==> config.mk <==
export PLATFORM = ihp-sg13g2
export DESIGN_NAME = instr_sequencer
export DESIGN_NICKNAME = d
export VERILOG_FILES = /design/src/rtl/instr_sequencer.sv
export SDC_FILE = /design/constraint.sdc
export NUM_CORES = 1
export LEC_CHECK = 0
export BUFFER_PORTS_ARGS = -buffer_cell sg13g2_buf_2
export CORE_MARGIN = 35
export CORE_UTILIZATION = 35
export CTS_CLUSTER_SIZE = 6
export DETAILED_ROUTE_END_ITERATION = 7
export MAX_ROUTING_LAYER = Metal4
export PLACE_DENSITY_LB_ADDON = 0.08
export REMOVE_ABC_BUFFERS = 1
export SYNTH_ARGS = -nofsm -noshare
export SYNTH_HDL_FRONTEND = slang
export SYNTH_SLANG_ARGS = --single-unit
==> constraint.sdc <==
create_clock -name clock -period 1 [get_ports clock]
set_input_delay 0.15 -clock clock [delete_from_list [all_inputs] [get_ports clock]]
set_output_delay 0.15 -clock clock [all_outputs]
set_load 0.02 [all_outputs]
==> src/rtl/instr_sequencer.sv <==
// instr_sequencer: fetch/execute control sequencer for the DataPath.
// Drives the datapath enable and bus-select strobes through fetch (T0-T2)
// and an opcode-dependent execute path (T3-T6). All control outputs are a
// Moore decode of the state register; the execute states also decode ir.
// Optional build macro: SINGLE_STEP_EN parks the sequencer in STEP_WAIT
// after every instruction until step=1. Without it the sequencer runs freely.
//
// state     | meaning
// ----------+------------------------------------------------------------
// IDLE      | waiting for start after reset/clear
// T0        | PC onto bus, load MAR, increment PC into Z
// T1        | Z back to PC, memory read into MDR (held MEM_WAIT+1 cycles)
// T2        | MDR into IR
// T3..T6    | execute, path chosen by the opcode class of ir
// HALTED    | after HALT; only clear leaves
// STEP_WAIT | single-step park after an instruction (SINGLE_STEP_EN only)

module instr_sequencer #(
    parameter int MEM_WAIT = 0,
    parameter int NREG     = 16
) (
    input  logic            clock,
    input  logic            clear,
    input  logic [31:0]     ir,
    input  logic            start,
    input  logic            step,
    output logic            PCout,
    output logic            IncPC,
    output logic            MARin,
    output logic            Zin,
    output logic            Zlo_out,
    output logic            Zhi_out,
    output logic            PCin,
    output logic            Read,
    output logic            MDRin,
    output logic            MDRout,
    output logic            IRin,
    output logic            Yin,
    output logic            HIin,
    output logic            LOin,
    output logic [NREG-1:0] Rin,
    output logic [NREG-1:0] Rout,
    output logic [4:0]      opcode,
    output logic            running,
    output logic            instr_done
);

    typedef enum logic [3:0] {
        S_IDLE, S_T0, S_T1, S_T2, S_T3, S_T4, S_T5, S_T6, S_HALTED, S_STEP_WAIT
    } state_t;

    typedef enum logic [2:0] {
        C_BINARY, C_MULDIV, C_UNARY, C_HALT, C_NOP
    } op_class_t;

`ifdef SINGLE_STEP_EN
    localparam state_t S_AFTER_DONE = S_STEP_WAIT;
`else
    localparam state_t S_AFTER_DONE = S_T0;
`endif

    localparam int WCW = (MEM_WAIT > 0) ? $clog2(MEM_WAIT + 1) : 1;

    state_t          state;
    state_t          state_next;
    op_class_t       op_class;
    logic [WCW-1:0]  wait_cnt;
    logic [4:0]      op;
    logic [NREG-1:0] ra_oh;
    logic [NREG-1:0] rb_oh;
    logic [NREG-1:0] rc_oh;
    logic            unused_ir;

    assign op        = ir[31:27];
    assign unused_ir = ^ir[14:0];

    // Register-field to one-hot bus select; fields past NREG select nothing.
    function automatic logic [NREG-1:0] field_onehot(input logic [3:0] f);
        logic [NREG-1:0] v;
        v = '0;
        for (int i = 0; i < NREG; i++) begin
            if ({28'd0, f} == i) v[i] = 1'b1;
        end
        return v;
    endfunction

    assign ra_oh = field_onehot(ir[26:23]);
    assign rb_oh = field_onehot(ir[22:19]);
    assign rc_oh = field_onehot(ir[18:15]);

    // Opcode class decode picks the execute path.
    always_comb begin
        op_class = C_NOP;
        if (op <= 5'd14)                     op_class = C_BINARY;
        else if (op == 5'd15 || op == 5'd16) op_class = C_MULDIV;
        else if (op == 5'd17 || op == 5'd18) op_class = C_UNARY;
        else if (op == 5'd27)                op_class = C_HALT;
    end

    // State register.
    always_ff @(posedge clock) begin
        if (clear) state <= S_IDLE;
        else       state <= state_next;
    end

    // Memory wait down-counter: loaded in T0 so it is fresh on every T1 entry.
    always_ff @(posedge clock) begin
        if (clear)
            wait_cnt <= '0;
        else if (state == S_T0)
            wait_cnt <= WCW'(MEM_WAIT);
        else if (state == S_T1 && wait_cnt != '0)
            wait_cnt <= wait_cnt - WCW'(1);
    end

    // Next-state logic.
    always_comb begin
        state_next = state;
        case (state)
            S_IDLE:      if (start) state_next = S_T0;
            S_T0:        state_next = S_T1;
            S_T1:        if (wait_cnt == '0) state_next = S_T2;
            S_T2:        state_next = S_T3;
            S_T3: begin
                case (op_class)
                    C_BINARY, C_MULDIV, C_UNARY: state_next = S_T4;
                    C_HALT:                      state_next = S_HALTED;
                    default:                     state_next = S_AFTER_DONE;
                endcase
            end
            S_T4:        state_next = (op_class == C_UNARY)  ? S_AFTER_DONE : S_T5;
            S_T5:        state_next = (op_class == C_MULDIV) ? S_T6 : S_AFTER_DONE;
            S_T6:        state_next = S_AFTER_DONE;
            S_HALTED:    state_next = S_HALTED;
            S_STEP_WAIT: if (step) state_next = S_T0;
            default:     state_next = S_IDLE;
        endcase
    end

    // Moore output decode; everything defaults low.
    always_comb begin
        PCout = 1'b0; IncPC = 1'b0; MARin = 1'b0; Zin = 1'b0;
        Zlo_out = 1'b0; Zhi_out = 1'b0; PCin = 1'b0; Read = 1'b0;
        MDRin = 1'b0; MDRout = 1'b0; IRin = 1'b0; Yin = 1'b0;
        HIin = 1'b0; LOin = 1'b0;
        Rin = '0; Rout = '0; opcode = 5'd0;
        running = 1'b0; instr_done = 1'b0;
        case (state)
            S_T0: begin
                running = 1'b1; PCout = 1'b1; MARin = 1'b1; IncPC = 1'b1; Zin = 1'b1;
            end
            S_T1: begin
                running = 1'b1; Zlo_out = 1'b1; PCin = 1'b1; Read = 1'b1; MDRin = 1'b1;
            end
            S_T2: begin
                running = 1'b1; MDRout = 1'b1; IRin = 1'b1;
            end
            S_T3: begin
                running = 1'b1;
                case (op_class)
                    C_BINARY, C_MULDIV: begin
                        Rout = rb_oh; Yin = 1'b1;
                    end
                    C_UNARY: begin
                        Rout = rb_oh; opcode = op; Zin = 1'b1;
                    end
                    default: instr_done = 1'b1;
                endcase
            end
            S_T4: begin
                running = 1'b1;
                if (op_class == C_UNARY) begin
                    Zlo_out = 1'b1; Rin = ra_oh; instr_done = 1'b1;
                end else begin
                    Rout = rc_oh; opcode = op; Zin = 1'b1;
                end
            end
            S_T5: begin
                running = 1'b1; Zlo_out = 1'b1;
                if (op_class == C_MULDIV) begin
                    LOin = 1'b1;
                end else begin
                    Rin = ra_oh; instr_done = 1'b1;
                end
            end
            S_T6: begin
                running = 1'b1; Zhi_out = 1'b1; HIin = 1'b1; instr_done = 1'b1;
            end
            default: ;
        endcase
    end

endmodule

==> impl_metrics.toml, run 1 <==
[setup_path]
crit_arrival_ps = 1230
startpoint_type = "register"
end_kind = "primary output"
cp_max_fo = 4
crit_required_ps = 850
worst-setup-path-type = "reg2out"

[power]
p_sw_w = 0.000270
seq_power_share_pct = 32.4
p_clk_share_pct = 19.8
intPower_w = 0.000628
swShare_pct = 30.1
vdd_drop_max_mv = 4.21
p_leak_nw = 112
combPwrFrac_pct = 47.8
p_per_area_nw_per_um2 = 233

[clocking]
insertion_delay_ps = 160
cts_hold_buf = 0
cts-root-buf = "buf_4"
cts_buffer_depth = 2
clkSlewWorstSetupHoldPaths_ps = 30
cts_tree = "done"
htree_levels = 1
clock_sinks = 5
cts_buffers = 3

[logic_synthesis]
ys_seq_elements = 5
ys_seq_area_share_pct = 13.0
synth_top_cell_area_share_pct = 13.0
synth_cells = 182
yosys_warnings = 1
ys_types = 32
syn_area_per_cell_um2 = 10.4
synth_top_cell_by_area = "dfrbpq_1"
yosys-top-cells-area = "dfrbpq_1 (13%), o21ai_1 (11%), nand2_1 (9.6%)"
syn-cell-area_um2 = 1890

[timing]
setup_viol = 56
rsz0062_at_grt = "yes"
postLayoutSetupSlackWorst_ps = -376
final_max_slew_viol_count = 0
relSlewSlack_pct = 92.0
drv_fanout = 0
fin_crit_sh_pct = 138
max_freq_ghz = 0.727
tightest_slew_ps = 201
tns_ps = -13140
layout_min_cycle_time_ps = 1380
hold_violations = 0
clock_skew_ps = 4.99

[cells_and_area]
instances_no_fill = 325
drive_above_1_share_pct = 46.8
final_cell_mix = "buf_2 (70), buf_1 (43), buf_8 (29)"
antenna_cells = 0
final_common_cell = "buf_2"
syn_to_final_growth_pct = 104
final_net_count = 362
stdcell_area_um2 = 3850

[place]
gp_congestion = 0.693
postPlaceCellArea_um2 = 2950
io_buffers = 73
hpwlAfterDp_mm = 6.38
dp.cells = 302

[floorplan]
core_um2 = 4960
std_cell_rows = 18
ios = 89
fp.dieArea_um2 = 20600
num_tap_cells = 0
start_util_pct = 38.0
die_h_um = 143
fp.dieW_um = 143

[grt]
grt_max_degree = 9
grt_use_total_pct = 7.07
grt_pass1_vias = 1702
grt_overflow = 0
antenna_found_initial = 0
grt_pass1_wl_mm = 11.6

[detailed_routing]
wl_metal3_mm = 3.75
num_vias = 1816
vias_per_cell = 5.59
ant_nets = 0
drc = 0
wl_metal4_um = 302
wl_metal2_mm = 4.62
first_iter_violations = 74
postRouteWirelength_mm = 8.67
avgRoutedWirePerCell_um = 26.7
firstDrtPassIters = 4

[run]
max_cap_viol_count = 0

[hold_path]
min_path_type = "in2reg"

[run_status]
status = "finished, violations left"
violations = "negative setup slack"
## registers in the layout (all words and copies together) (netlist names)
signal    cells
state         4
wait_cnt      1
## cells by family after synthesis
logic type | share of synthesized area [%]
mux | 2.88
other cells | 0.384
simple gates | 53.5
compound gates | 22.1
flops | 13.0
xor+xnor | 0.769
buf+inv | 7.40
## Yosys cell counts (all sizes together)
| cell type | n |
|---|---|
| nand3 | 6 |
| xnor2 | 1 |
| mux2 | 3 |
| and4 | 1 |
| nand2b | 17 |
| or4 | 2 |
| nor4 | 14 |
| nor2 | 16 |
| buf | 12 |
| nand2 | 25 |
| inv | 7 |
| a221oi | 1 |
| tiehi | 1 |
| nor3 | 4 |
| nand4 | 1 |
| or2 | 3 |
| and2 | 7 |
| a22oi | 1 |
| a21o | 4 |
| o21ai | 23 |
| a21oi | 14 |
| nand3b | 3 |
| nor2b | 10 |
| or3 | 1 |
| dfrbpq | 5 |
## power groups by stage
| stage | sequential, W | clock [W] | combinational [W] |
|---|---|---|---|
| after floorplan | 0.000293 | 0 | 0.000123 |
| after global placement | 0.000290 | 0 | 0.000275 |
| after detailed placement | 0.000290 | 0 | 0.000275 |
| after CTS | 0.000291 | 0.000176 | 0.000343 |
| after global routing | 0.000292 | 0.000195 | 0.000457 |
| final | 0.000291 | 0.000178 | 0.000429 |
## layout make-up
class / instances / area (µm²)
timing repair buffer: 147 / 1770
multi-input combinational: 157 / 1710
fill: 225 / 1110
sequential: 5 / 252
clock buffer: 3 / 43.5
inverter: 7 / 39.9
tie: 5 / 36.3
clock inverter: 1 / 5.44
## critical path, cell delays in order, from the launching register on
cell and delay [ps]:
dfrbpq_2 200, nor2b_2 160, nand2_1 140, nor4_1 170
buf_2 150, nand2_1 70, o21ai_1 50, buf_2 130
## final timing paths
check	start	end	slack [ps]	cells after the start
hold / removal	clear	state[0]	150	2
setup reg to reg	state[1]	state[2]	-130	8
hold reg to reg	wait_cnt	wait_cnt	300	2
setup / recovery	state[2]	Rout[2]	-380	7
## stage by stage
step	worst slack [ps]	util [%]	power (W)	hold WS (ps)
floorplan	-288	-	0.000416	209
global placement	-190	59.4	0.000565	288
detailed placement	-215	59.4	0.000566	288
CTS	-296	71.6	0.000809	138
global route	-485	77.6	0.000943	143
finish	-376	77.6	0.000898	147
## layer usage
layer | vias up | GRT usage, % | part of all wire [%]
Metal2 | 835 | 12.5 | 53
Metal4 | 0 | 0 | 3.5
Metal1 | 917 | - | -
Metal3 | 64 | 8.34 | 43
Metal5 | - | - | 0
## repair_timing
| action | CTS | global route |
|---|---|---|
| hold endpoints to repair | 0 | 0 |
| gates resized for setup | 54 | 36 |
| endpoints found under the setup margin | 57 | 57 |
| setup buffers | 22 | 9 |
| pin swaps | 33 | 17 |
No activity file was read; power rests on OpenSTA's default activity.
==> run 2: changes to the inputs <==
CORE_UTILIZATION = 30   (was 35)
GPL_ROUTABILITY_DRIVEN = 1   (was not set)
==> impl_metrics.toml, run 2 (synthesized netlist as in run 1, its figures left out) <==
[cells_and_area]
regMostFlops = "state"
syn_to_final_growth_pct = 101
final_cell_mix = "buf_2 (77), buf_1 (47), nand2_1 (23), o21ai_1 (23), buf_8 (19)"
fill_cells = 327
top_regs = "state: 4 flops, wait_cnt: 1 flops"
drive_above_1_share_pct = 43.8
antenna_cells = 0
largest_reg_flops = 4
final_net_count = 366
stdcell_area_um2 = 3790
final_common_cell = "buf_2"

[grt]
grt_use_total_pct = 6.63
grt_max_degree = 8
grt_pass1_vias = 1770
grt_overflow = 0
antenna_found_initial = 0
grt_pass1_wl_mm = 11.9

[clocking]
cts-root-buf = "buf_4"
cts_tree = "done"
insertion_delay_ps = 160
htree_levels = 1
cts_hold_buf = 0
cts_buffer_depth = 2
cts_buffers = 3
clkSlewWorstSetupHoldPaths_ps = 30
clock_sinks = 5

[setup_path]
end_kind = "primary output"
cp-startpoint = "state[2]"
startpoint_type = "register"
crit_required_ps = 850
ff2ff_setup_slack_ps = -20
cp_max_fo = 3
worst-setup-path-type = "reg2out"
crit_arrival_ps = 1180
r2r_start = "state[2]"

[hold_path]
hp-start = "clear"
min_path_type = "in2reg"

[timing]
relSlewSlack_pct = 92.5
postLayoutSetupSlackWorst_ps = -328
layout_min_cycle_time_ps = 1330
clock_skew_ps = 0.595
tightest_slew_ps = 187
drv_fanout = 0
setup_viol = 54
hold_violations = 0
final_max_slew_viol_count = 0
tns_ps = -10870
rsz0062_at_grt = "yes"
max_freq_ghz = 0.753
fin_crit_sh_pct = 133

[place]
postPlaceCellArea_um2 = 2880
hpwlAfterDp_mm = 6.68
gp_congestion = 0.733
io_buffers = 73

[power]
swShare_pct = 28.7
intPower_w = 0.000617
vdd_drop_max_mv = 2.41
p_sw_w = 0.000249
combPwrFrac_pct = 46.8
p_leak_nw = 173
seq_power_share_pct = 33.7
p_clk_share_pct = 19.5
p_per_area_nw_per_um2 = 229

[detailed_routing]
num_vias = 1746
postRouteWirelength_mm = 8.41
first_iter_violations = 133
drc = 0
avgRoutedWirePerCell_um = 25.6
firstDrtPassIters = 4
vias_per_cell = 5.31
ant_nets = 0

[floorplan]
die_h_um = 149
fp.dieW_um = 149
ios = 89
fp.dieArea_um2 = 22300
num_tap_cells = 0
start_util_pct = 31.5
core_um2 = 5990
std_cell_rows = 20

[run]
max_cap_viol_count = 0

[run_status]
status = "finished, violations left"
violations = "negative setup slack"
==> run 2: changes by cell type in the layout (fill, tap and decap cells not counted), sizes merged <==
cell	before	now
buf	150	154
==> run 2: critical path, stage by stage, from the launching register on <==
cell      delay, ps
dfrbpq_2        200
buf_1            90
nand2b_2         80
buf_1            80
buf_1            60
buf_1            60
buf_1            60
buf_1            60
buf_1            60
buf_1            80
nor2_2           80
buf_2           120
==> run 2: worst paths after layout <==
kind / end / cells past startpoint
worst min register to register: wait_cnt / 2
worst max register to register: state[3] / 8
worst max-delay path: Zhi_out / 11
worst min-delay path: state[0] / 2
==> run 2: routing by layer <==
layer / track usage (%) / up-vias / wire (µm)
Metal1: - / 924 / -
Metal2: 11.1 / 787 / 4350
Metal3: 8.32 / 35 / 3920
Metal4: 0 / 0 / 144
Metal5: - / - / 0
==> run 2: per-stage QoR <==
| stage | util (%) | power [W] | hold slack (ps) | instances | worst slack [ps] |
|---|---|---|---|---|---|
| after floorplan | - | 0.000416 | 209 | 174 | -288 |
| after global placement | 48.1 | 0.000559 | 295 | 298 | -242 |
| after detailed placement | 48.1 | 0.000558 | 296 | 298 | -256 |
| after CTS | 59.3 | 0.000833 | 138 | 327 | -286 |
| after global routing | 63.3 | 0.000912 | 140 | 329 | -384 |
| final | 63.3 | 0.000866 | 139 | 329 | -328 |
==> run 2: power groups by stage <==
stage | combinational, W | clock (W) | sequential [W]
after detailed placement | 0.000268 | 0 | 0.000290
after global routing | 0.000437 | 0.000184 | 0.000292
after floorplan | 0.000123 | 0 | 0.000293
final | 0.000406 | 0.000169 | 0.000292
after global placement | 0.000269 | 0 | 0.000291
after CTS | 0.000369 | 0.000172 | 0.000291
==> run 2: cell type report <==
class                   count  area [µm²]  area share [%]
repair buffers            151        1760            46.4
multi-input cells         157        1650            43.6
flip-flops and latches      5         252            6.66
clock buffers               3        43.5            1.15
inverters                   7        41.7            1.10
tie cells                   5        36.3           0.958
clock inverters             1        5.44           0.144
==> run 2: repair_timing <==
item / 4_1_cts / 5_1_grt
setup buffers: 29 / 8
resized for setup: 55 / 25
pin swaps: 22 / 10
endpoints found under the setup margin: 55 / 57
cloned: 0 / 0
==> run 3: changes to the inputs <==
ABC_AREA = 1   (was not set)
CORE_UTILIZATION = 25   (was 30)
SKIP_CTS_REPAIR_TIMING = 1   (was not set)
==> impl_metrics.toml, run 3 <==
[logic_synthesis]
synth_top_cell_by_area = "nand2_1"
ys_seq_area_share_pct = 13.0
syn-cell-area_um2 = 1880
ys_seq_elements = 5
syn_area_per_cell_um2 = 9.44
synth_cells = 199
synth_top_cell_area_share_pct = 26.3
yosys_warnings = 1
ys_types = 21
synthTopCellsByCount = "nand2_1 (68), inv_1 (25), nor3_1 (18)"
synth_most_common_cell = "nand2_1"
yosys-top-cells-area = "nand2_1 (26%), dfrbpq_1 (13%), nor3_2 (11%)"
ys.flop_type = "dfrbpq_1"

[power]
intPower_w = 0.000625
p_total_w = 0.000923
swShare_pct = 32.3
combPwrFrac_pct = 49.7
p_sw_w = 0.000298
seq_power_share_pct = 32.6
p_clk_share_pct = 17.7
p_per_area_nw_per_um2 = 277
vdd_drop_max_mv = 1.11
p_leak_nw = 255

[clocking]
cts_tree = "done"
cts-root-buf = "buf_4"
cts_buffers = 3
clkSlewWorstSetupHoldPaths_ps = 30
insertion_delay_ps = 160
htree_levels = 1
clock_sinks = 5
cts_buffer_depth = 2

[timing]
max_freq_ghz = 0.743
setup_viol = 47
fin_crit_sh_pct = 135
final_max_slew_viol_count = 0
layout_min_cycle_time_ps = 1350
clock_skew_ps = 1.52
hold_violations = 0
rsz0062_at_grt = "yes"
tightest_slew_ps = 192
drv_fanout = 0
postLayoutSetupSlackWorst_ps = -345
tns_ps = -11580
relSlewSlack_pct = 92.4

[detailed_routing]
drc = 0
num_vias = 1556
first_iter_violations = 37
vias_per_cell = 4.76
avgRoutedWirePerCell_um = 23.0
firstDrtPassIters = 4
ant_nets = 0
postRouteWirelength_mm = 7.53

[floorplan]
fp.dieW_um = 157
fp.dieArea_um2 = 24500
core_um2 = 7190
std_cell_rows = 22
ios = 89
die_h_um = 157
num_tap_cells = 0
start_util_pct = 26.1

[grt]
grt_pass1_vias = 1549
grt_use_total_pct = 5.28
grt_max_degree = 9
grt_overflow = 0
antenna_found_initial = 0
grt_pass1_wl_mm = 10.4

[cells_and_area]
largest_reg_flops = 4
fill_cells = 505
drive_above_1_share_pct = 43.4
top_regs = "state: 4 flops, wait_cnt: 1 flops"
regMostFlops = "state"
antenna_cells = 0
final_common_cell = "buf_2"
syn_to_final_growth_pct = 77.4
final_cell_mix = "buf_2 (64), nand2_1 (63), buf_1 (49)"
final_net_count = 364
seqCellArea_um2 = 252
multi_input_area_um2 = 1480

[place]
hpwlAfterDp_mm = 6.65
place_worst_setup_slack_ps = -234
io_buffers = 73
gp_congestion = 0.636

[run]
max_cap_viol_count = 0

[setup_path]
cp_max_fo = 8
crit_arrival_ps = 1200
crit_required_ps = 850
end_kind = "primary output"
worst-setup-path-type = "reg2out"
startpoint_type = "register"

[hold_path]
min_path_type = "in2reg"

[run_status]
status = "finished, violations left"
violations = "negative setup slack"
==> run 3: changes by cell type after synthesis, sizes merged, moves of 7 or more <==
| cell | change |
|---|---|
| nand2 | +47 |
| nor3 | +27 |
| nand2b | -15 |
| o21ai | -17 |
| a21oi | -11 |
| nand3 | +7 |
| nor4 | -14 |
| inv | +22 |
==> run 3: cell type report <==
| class | count | share of cell area (%) |
|---|---|---|
| inverters | 29 | 5.50 |
| repair buffers | 130 | 39.9 |
| clock buffers | 3 | 1.31 |
| flip-flops and latches | 5 | 7.57 |
| multi-input cells | 154 | 44.5 |
| tie cells | 5 | 1.09 |
| clock inverters | 1 | 0.163 |
==> run 3: critical path: stages, from the launching register on <==
cell      delay [ps]
dfrbpq_2         190
inv_2             30
nor2_2            70
and2_2           130
buf_1             80
nand2_2           60
nand2_2           40
nand3_1          100
buf_8            110
nor3_1            80
buf_2            130
==> run 3: kinds of logic (layout without fill, tap and decap cells) <==
group / Yosys count / count (layout) / synth area share [%]
flops: 5 / 5 / 13.0
simple gates: 145 / 145 / 68.1
compound gates: 9 / 9 / 4.35
buf+inv: 39 / 163 / 14.1
other cells: 1 / 5 / 0.386
==> run 3: per-layer routing <==
layer / wire length [µm] / GRT usage (%)
Metal2: 4680 / 10.1
Metal3: 2790 / 5.61
Metal4: 64 / 0
Metal5: 0 / -
==> run 3: worst paths after layout <==
| path | startpoint | end | slack (ps) | cells after the start |
|---|---|---|---|---|
| worst min-delay path | clear | state[1] | 140 | 2 |
| worst max-delay path | state[2] | Rin[11] | -350 | 10 |
| worst max register to register | state[2] | state[2] | 0 | 10 |
| worst min register to register | wait_cnt | wait_cnt | 290 | 2 |
==> run 3: through the flow <==
step,instance area (µm²),hold slack [ps],utilization (%),instances
CTS,2920,134,40.6,318
floorplan,1810,206,-,193
global placement,2870,280,39.9,314
finish,3330,136,46.4,327
detailed placement,2870,281,39.9,314
global route,3330,132,46.4,327
==> run 3: power groups by stage <==
stage                     clock network, W  registers, W  logic, W
final                             0.000163      0.000301  0.000459
after global routing              0.000182      0.000302  0.000500
after CTS                         0.000168      0.000296  0.000364
after detailed placement                 0      0.000299  0.000362
after global placement                   0      0.000298  0.000364
after floorplan                          0      0.000300  0.000166
